<file path="src/rtl/halt_controller.sv">
// Halt controller: freezes fetch on a CU HALT or an external halt request, drains the pipeline,
// holds HALTED until a resume request, then releases. Optional halt counter via HALT_STATS_EN.
module halt_controller #(
    parameter int unsigned DRAIN_CYCLES = 3,
    parameter int unsigned NUM_EXT      = 2
) (
    input  logic               clk_i,
    input  logic               rst_i,
    input  logic               is_halt_i,
    input  logic [NUM_EXT-1:0] ext_halt_req_i,
    input  logic               resume_req_i,
    output logic               freeze_o,
    output logic               halted_o,
    output logic               resume_ack_o,
    output logic [NUM_EXT:0]   halt_cause_o,
    output logic [1:0]         state_dbg_o
`ifdef HALT_STATS_EN
    ,
    output logic [15:0]        halt_count_o
`endif
);

    localparam int unsigned CNT_W = $clog2(DRAIN_CYCLES + 1);

    typedef enum logic [1:0] {
        S_RUN    = 2'd0,
        S_DRAIN  = 2'd1,
        S_HALTED = 2'd2,
        S_RESUME = 2'd3
    } state_t;

    state_t           state_q;
    logic [CNT_W-1:0] cnt_q;
    logic [NUM_EXT:0] cause_q;
    logic             halted_q;
    logic             ack_q;
    logic [NUM_EXT:0] req_vec;
    logic             any_req;

    assign req_vec = {ext_halt_req_i, is_halt_i};
    assign any_req = |req_vec;

    // Zero-latency freeze in RUN so the HALT in ID never advances; RESUME deliberately drops it.
    assign freeze_o = ((state_q == S_RUN) && any_req)
                    || (state_q == S_DRAIN)
                    || (state_q == S_HALTED);

    assign halted_o     = halted_q;
    assign resume_ack_o = ack_q;
    assign halt_cause_o = cause_q;
    assign state_dbg_o  = state_q;

    always_ff @(posedge clk_i or posedge rst_i) begin
        if (rst_i) begin
            state_q  <= S_RUN;
            cnt_q    <= '0;
            cause_q  <= '0;
            halted_q <= 1'b0;
            ack_q    <= 1'b0;
        end else begin
            case (state_q)
                S_RUN: begin
                    if (any_req) begin
                        state_q <= S_DRAIN;
                        cnt_q   <= CNT_W'(DRAIN_CYCLES - 1);
                        cause_q <= cause_q | req_vec;
                    end
                end
                S_DRAIN: begin
                    cause_q <= cause_q | req_vec;
                    // Leave on the edge where the count reaches zero, so HALTED lands DRAIN_CYCLES after acceptance.
                    if (cnt_q <= CNT_W'(1)) begin
                        state_q  <= S_HALTED;
                        cnt_q    <= '0;
                        halted_q <= 1'b1;
                    end else begin
                        cnt_q <= cnt_q - CNT_W'(1);
                    end
                end
                S_HALTED: begin
                    cause_q <= cause_q | req_vec;
                    if (resume_req_i) begin
                        state_q  <= S_RESUME;
                        halted_q <= 1'b0;
                        ack_q    <= 1'b1;
                    end
                end
                S_RESUME: begin
                    state_q <= S_RUN;
                    cause_q <= '0;
                    ack_q   <= 1'b0;
                end
                default: begin
                    state_q  <= S_RUN;
                    cnt_q    <= '0;
                    cause_q  <= '0;
                    halted_q <= 1'b0;
                    ack_q    <= 1'b0;
                end
            endcase
        end
    end

`ifdef HALT_STATS_EN
    logic [15:0] halt_count_q;

    always_ff @(posedge clk_i or posedge rst_i) begin
        if (rst_i) begin
            halt_count_q <= '0;
        end else if ((state_q == S_RUN) && any_req && (halt_count_q != 16'hFFFF)) begin
            halt_count_q <= halt_count_q + 16'd1;
        end
    end

    assign halt_count_o = halt_count_q;
`endif

endmodule

</file>
<file path="config.mk">
export PLATFORM = asap7
export DESIGN_NAME = halt_controller
export DESIGN_NICKNAME = d
export VERILOG_FILES = /design/src/rtl/halt_controller.sv
export SDC_FILE = /design/constraint.sdc
export NUM_CORES = 1
export LEC_CHECK = 0
export ABC_AREA = 1
export BUFFER_PORTS_ARGS = -buffer_cell BUFx2_ASAP7_75t_R
export CORE_AREA = 1 1 5.5 5.7
export CORNER = WC
export DETAILED_ROUTE_END_ITERATION = 10
export DIE_AREA = 0 0 6.5 6.7
export PLACE_DENSITY_LB_ADDON = 0.12
export SLEW_MARGIN = 20
export SYNTH_ARGS = -nofsm -noshare
export SYNTH_HDL_FRONTEND = slang
export SYNTH_SLANG_ARGS = --single-unit
</file>
<file path="constraint.sdc">
# times in ps, capacitances in fF
create_clock -name clk_i -period 610 [get_ports clk_i]
set_input_delay 91.5 -clock clk_i [delete_from_list [all_inputs] [get_ports clk_i]]
set_output_delay 91.5 -clock clk_i [all_outputs]
set_load 0.5 [all_outputs]
</file>
==> results of run 1 <==
## sequential cells by signal (all words and copies together), names as in the netlist
name / count
cnt_q: 2
halt_cause_o: 3
halted_o: 1
resume_ack_o: 1
state_dbg_o: 2
## cells by family (layout without fill, tap and decap cells)
family,after synthesis,in the layout,share of synthesized area (%)
and+or+nand+nor,16,16,27.0
buffers and inverters,12,28,12.0
AOI/OAI and AO/OA,11,11,15.7
DFF,9,9,44.7
other,1,9,0.574
## worst paths after layout
path,startpoint,end,slack (ps),cells after the start
max,state_dbg_o[1],freeze_o,131,4
min,rst_i,halt_cause_o[0],58,2
max reg2reg,state_dbg_o[1],halt_cause_o[2],276,3
min reg2reg,resume_ack_o,resume_ack_o,85,1
max in group asynchronous,rst_i,state_dbg_o[0],520,2
min in group clk_i,is_halt_i,halt_cause_o[0],68,2
## power by group
group	internal [mW]	switching [mW]
Clock	0.00515	0.00479
Combinational	0.0229	0.0212
Sequential	0.0247	0.00937
## final cells by class
type,count,area share (%)
tap,34,9.97
timing repair buffer,13,9.53
clock buffer,4,2.93
multi-input combinational,27,32.7
tie,9,3.96
inverter,11,6.60
sequential,9,34.3
## through the flow
stage | utilization, % | area [um2] | hold WS, ps | power [mW] | setup slack, ps
after global placement | 47.5 | 9.65 | 86.4 | 0.0790 | 201
final | 48.9 | 9.94 | 58.5 | 0.0881 | 131
after floorplan | - | 7.98 | 81.6 | 0.0715 | 262
after detailed placement | 47.5 | 9.65 | 87.8 | 0.0791 | 197
after CTS | 48.9 | 9.94 | 58.0 | 0.0891 | 127
after global routing | 48.9 | 9.94 | 61.2 | 0.0922 | 118
## per-layer routing
layer	GRT usage, %	up-vias	share of wire, %	routed length (um)
M5	3.79	0	11	13
M3	7.07	25	43	52
M7	0	-	0	0
M4	1.55	16	5.8	7
M2	7.23	249	38	46
M6	0	0	0	0
M1	-	185	-	-
## cells in the final DEF (no fill, tap or decap)
master / n
NOR2x1: 4
AO21x1: 1
INVx1: 9
INVx6: 1
OA21x2: 4
AND2x2: 1
DFFASRHQNx1: 9
AOI21x1: 2
TIEHIx1: 9
OR3x1: 1
BUFx2: 17
INVx8: 1
AND2x4: 2
NAND2x2: 1
NOR3x1: 1
NAND2x1: 4
NOR3x2: 2
OAI21x1: 4
## critical path, stage by stage (launching register included)
cell,delay (ps)
DFFASRHQNx1,162
NOR2x1,65
INVx1,41
AND2x2,36
BUFx2,25
==> run summary, run 1 <==
Initial Util = 37.5%
Final clock skew = 4.06 ps
DR WL/cell = 1.12 um
Via count = 475
Area leader, netlist = DFFASRHQNx1
Placer Congestion = 0.485
Max-Cap Viols = 0
Multi-input gate area = 3.25 um2
Ports = 14
Final Instance Count excl. Fillers = 107
Final Hold Viols = 0
Layout cell share with drive strength beyond 1 = 39.7%
Synth top cells by count = 9 x DFFASRHQNx1, 9 x INVx1
Num CTS Buffers = 3
Vias in the first global route = 503
Final worst-path cycle share = 78.5%
Max Clk Rate = 2090 MHz
Detailed Route Iter0 Violations = 4
Fillers = 130
Total global routing overflow = 0
Rows = 17
DP HPWL = 98.1 um
Post CTS Setup Buffer Count = 0
Post-synth top area share = 44.7%
Nets@finish = 80
Clk slew on worst S/H paths = 29 ps
Leakage power total = 81.3 nW
Yosys warns = 1
# hold bufs at CTS = 0
GRT Overall Usage = 3.92%
Largest net degree at the start of global routing = 10
CP Capture Type = output port
Async set-reset flop share out of synthesis = 100%
Crit-path max FO = 6
Crit Path Class = flip-flop to output port
Fraction of the yosys area taken by sequential cells = 44.7%
Register area = 3.41 um2
Drt via density = 4.44
Worst path required time = 519 ps
Port Buf Inserts = 13
Synth Register Bits = 9
Dominant cells by area after synthesis = DFFASRHQNx1 45%, NOR3x2 7.6%, OAI21x1 6.1%
Clk sinks = 9
Drt first pass iters = 2
H-tree levels = 1
Post-cts resize count = 0
Final ANT Viol Nets = 0
Syn_area_per_cell = 0.156 um2
Cell Area, Synth = 7.63 um2
Worst-Skew Late Latency = 57 ps
TNS Setup = 0 ps
Worst-margin pin slew = 178 ps
DIE HEIGHT = 6.70 um
Ant. Diodes = 0
Worst Hold Class = input port to asynchronous set/reset pin
Final min period = 479 ps
CTS tree = built
Core ar. = 20.3 um2
Worst Path Arrival = 387 ps
Clock Tree Buf Depth = 2
Outcome = finished, final reports clean
Maximum vdd drop = 2470 uV
Unique masters post-synth = 18
Final WL = 120 um
DIE WIDTH = 6.50 um
RSZ-0062 raised after global routing = no
Cell at the root of the clock tree = BUFx2
Post-Synthesis Cells = 49
Post-synth top flop = DFFASRHQNx1
Fin. max-slew vios = 0
Residual DRC = 0
Setup-failing EPs final = 0
CP Launch Type = flip-flop
Die Footprint = 43.6 um2
Placed Cells incl. Taps = 103
Slew margin rel. = 44.3%
Area grow syn2layout = 30.4%
First-pass GRT wire length = 198 um
Pwr Density = 8860 mW/mm2
Note: power is estimated with default switching activity, not from simulation.
==> run 2, diff against run 1 <==
==> constraint.sdc (replaced) <==
# times in ps, capacitances in fF
create_clock -name clk_i -period 430 [get_ports clk_i]
set_input_delay 64.5 -clock clk_i [delete_from_list [all_inputs] [get_ports clk_i]]
set_output_delay 64.5 -clock clk_i [all_outputs]
set_load 0.5 [all_outputs]
==> run summary, run 2 (synthesis results as in run 1) <==
Setup-failing EPs final = 0
RSZ-0062 raised after global routing = no
Layout cell share with drive strength beyond 1 = 41.3%
Largest net degree at the start of global routing = 10
H-tree levels = 1
Worst-margin pin slew = 118 ps
Tot Pwr = 132 uW
Setup slack, reg-to-reg = 121 ps
First-pass GRT wire length = 184 um
Leakage power total = 86.5 nW
R2R Path End = state_dbg_o[0]
DP HPWL = 94.7 um
Initial Util = 37.5%
Worst Path Arrival = 309 ps
Fin. max-slew vios = 0
Port Buf Inserts = 13
DR WL/cell = 1.01 um
Place WS = 120 ps
Commonest non-fill, non-tap cell in the layout = BUFx2
Worst Hold Class = input port to asynchronous set/reset pin
Area grow syn2layout = 34.0%
Pwr Density = 12900 mW/mm2
Psw = 50.5 uW
TNS Setup = 0 ps
Final clock skew = 5.33 ps
CP Launch Type = flip-flop
Outcome = finished, final reports clean
# hold bufs at CTS = 0
Drt via density = 4.49
Clock Tree Buf Depth = 2
Num CTS Buffers = 3
Final WL = 110 um
Rows = 17
Max-Cap Viols = 0
Worst-Skew Late Latency = 59 ps
Drt first pass iters = 2
Cell at the root of the clock tree = BUFx2
Ant. Diodes = 0
CTS tree = built
Max Clk Rate = 2680 MHz
Seq pwr share = 31.7%
Worst path required time = 366 ps
Final worst-path cycle share = 86.9%
Placer Congestion = 0.485
P_int = 81.2 uW
Maximum vdd drop = 3230 uV
Crit-path max FO = 4
Nets@finish = 82
Reg2reg path depth = 6
Core ar. = 20.3 um2
Ports = 14
Final ANT Viol Nets = 0
Final WS setup = 56.5 ps
CP Capture Type = output port
Placed Cells incl. Taps = 105
Sw Ratio = 38.3%
Final Util = 50.3%
Final instance area = 10.2 um2
Fillers = 113
Final Instance Count excl. Fillers = 109
Clk sinks = 9
Final min period = 374 ps
Combinational Power Share = 52.7%
Post-cts resize count = 0
Total global routing overflow = 0
Placed cell areas = 9.80 um2
Detailed Route Iter0 Violations = 5
Vias in the first global route = 469
Crit Reg-Reg Startpoint = state_dbg_o[1]
Commonest non-fill, non-tap cells in the layout = 18 x BUFx2, 9 x INVx1, 9 x DFFASRHQNx1, 9 x TIEHIx1
DIE HEIGHT = 6.70 um
Slew margin rel. = 63.2%
Clk slew on worst S/H paths = 32 ps
Crit Path Class = flip-flop to output port
Final Hold Viols = 0
Largest register FFs = 3
Via count = 489
Die Footprint = 43.6 um2
Clock share of power = 15.6%
Hold slack = 26.0 ps
GRT Overall Usage = 3.66%
Residual DRC = 0
Post CTS Setup Buffer Count = 0
DIE WIDTH = 6.50 um
-- run 2: changes by cell type in the layout (fill, tap and decap cells not counted), sizes merged --
cell,before,now
BUF,17,19
-- run 2: final cells by class --
cell class,instances,area (um2),share of cell area [%]
clock buffers,4,0.423,4.14
inverters,11,0.656,6.42
multi-input cells,27,3.25,31.8
flip-flops and latches,9,3.41,33.4
well taps,34,0.991,9.70
tie cells,9,0.394,3.85
repair buffers,15,1.09,10.7
-- run 2: worst max-delay path, stage by stage (launching register included) --
cell	delay [ps]
DFFASRHQNx1	111
NOR2x1	40
INVx1	32
AND2x2	38
BUFx2	27
-- run 2: power groups by stage --
stage / Sequential, mW / Clock [mW] / Combinational, mW
floorplan: 0.0441 / 0 / 0.0573
global placement: 0.0423 / 0 / 0.0709
detailed placement: 0.0425 / 0 / 0.0705
CTS: 0.0419 / 0.0207 / 0.0707
global route: 0.0422 / 0.0216 / 0.0737
finish: 0.0418 / 0.0205 / 0.0694
-- run 2: worst max path at each step --
| stage | slack (ps) | from | endpoint |
|---|---|---|---|
| floorplan | 109 | state_dbg_o[0] | freeze_o |
| global placement | 119 | state_dbg_o[1] | state_dbg_o[0] |
| detailed placement | 120 | state_dbg_o[1] | state_dbg_o[0] |
| CTS | 54 | state_dbg_o[1] | freeze_o |
| global route | 41 | state_dbg_o[1] | freeze_o |
| finish | 56 | state_dbg_o[1] | freeze_o |
-- run 2: per-layer routing --
layer / wire, um / vias to the layer above / track usage, % / part of all wire, %
M1: - / 189 / - / -
M2: 40 / 265 / 6.54 / 36
M4: 6 / 16 / 1.46 / 5.5
M7: 0 / - / 0 / 0
M5: 11 / 0 / 3.69 / 10
M6: 0 / 0 / 0 / 0
M3: 51 / 19 / 6.69 / 46
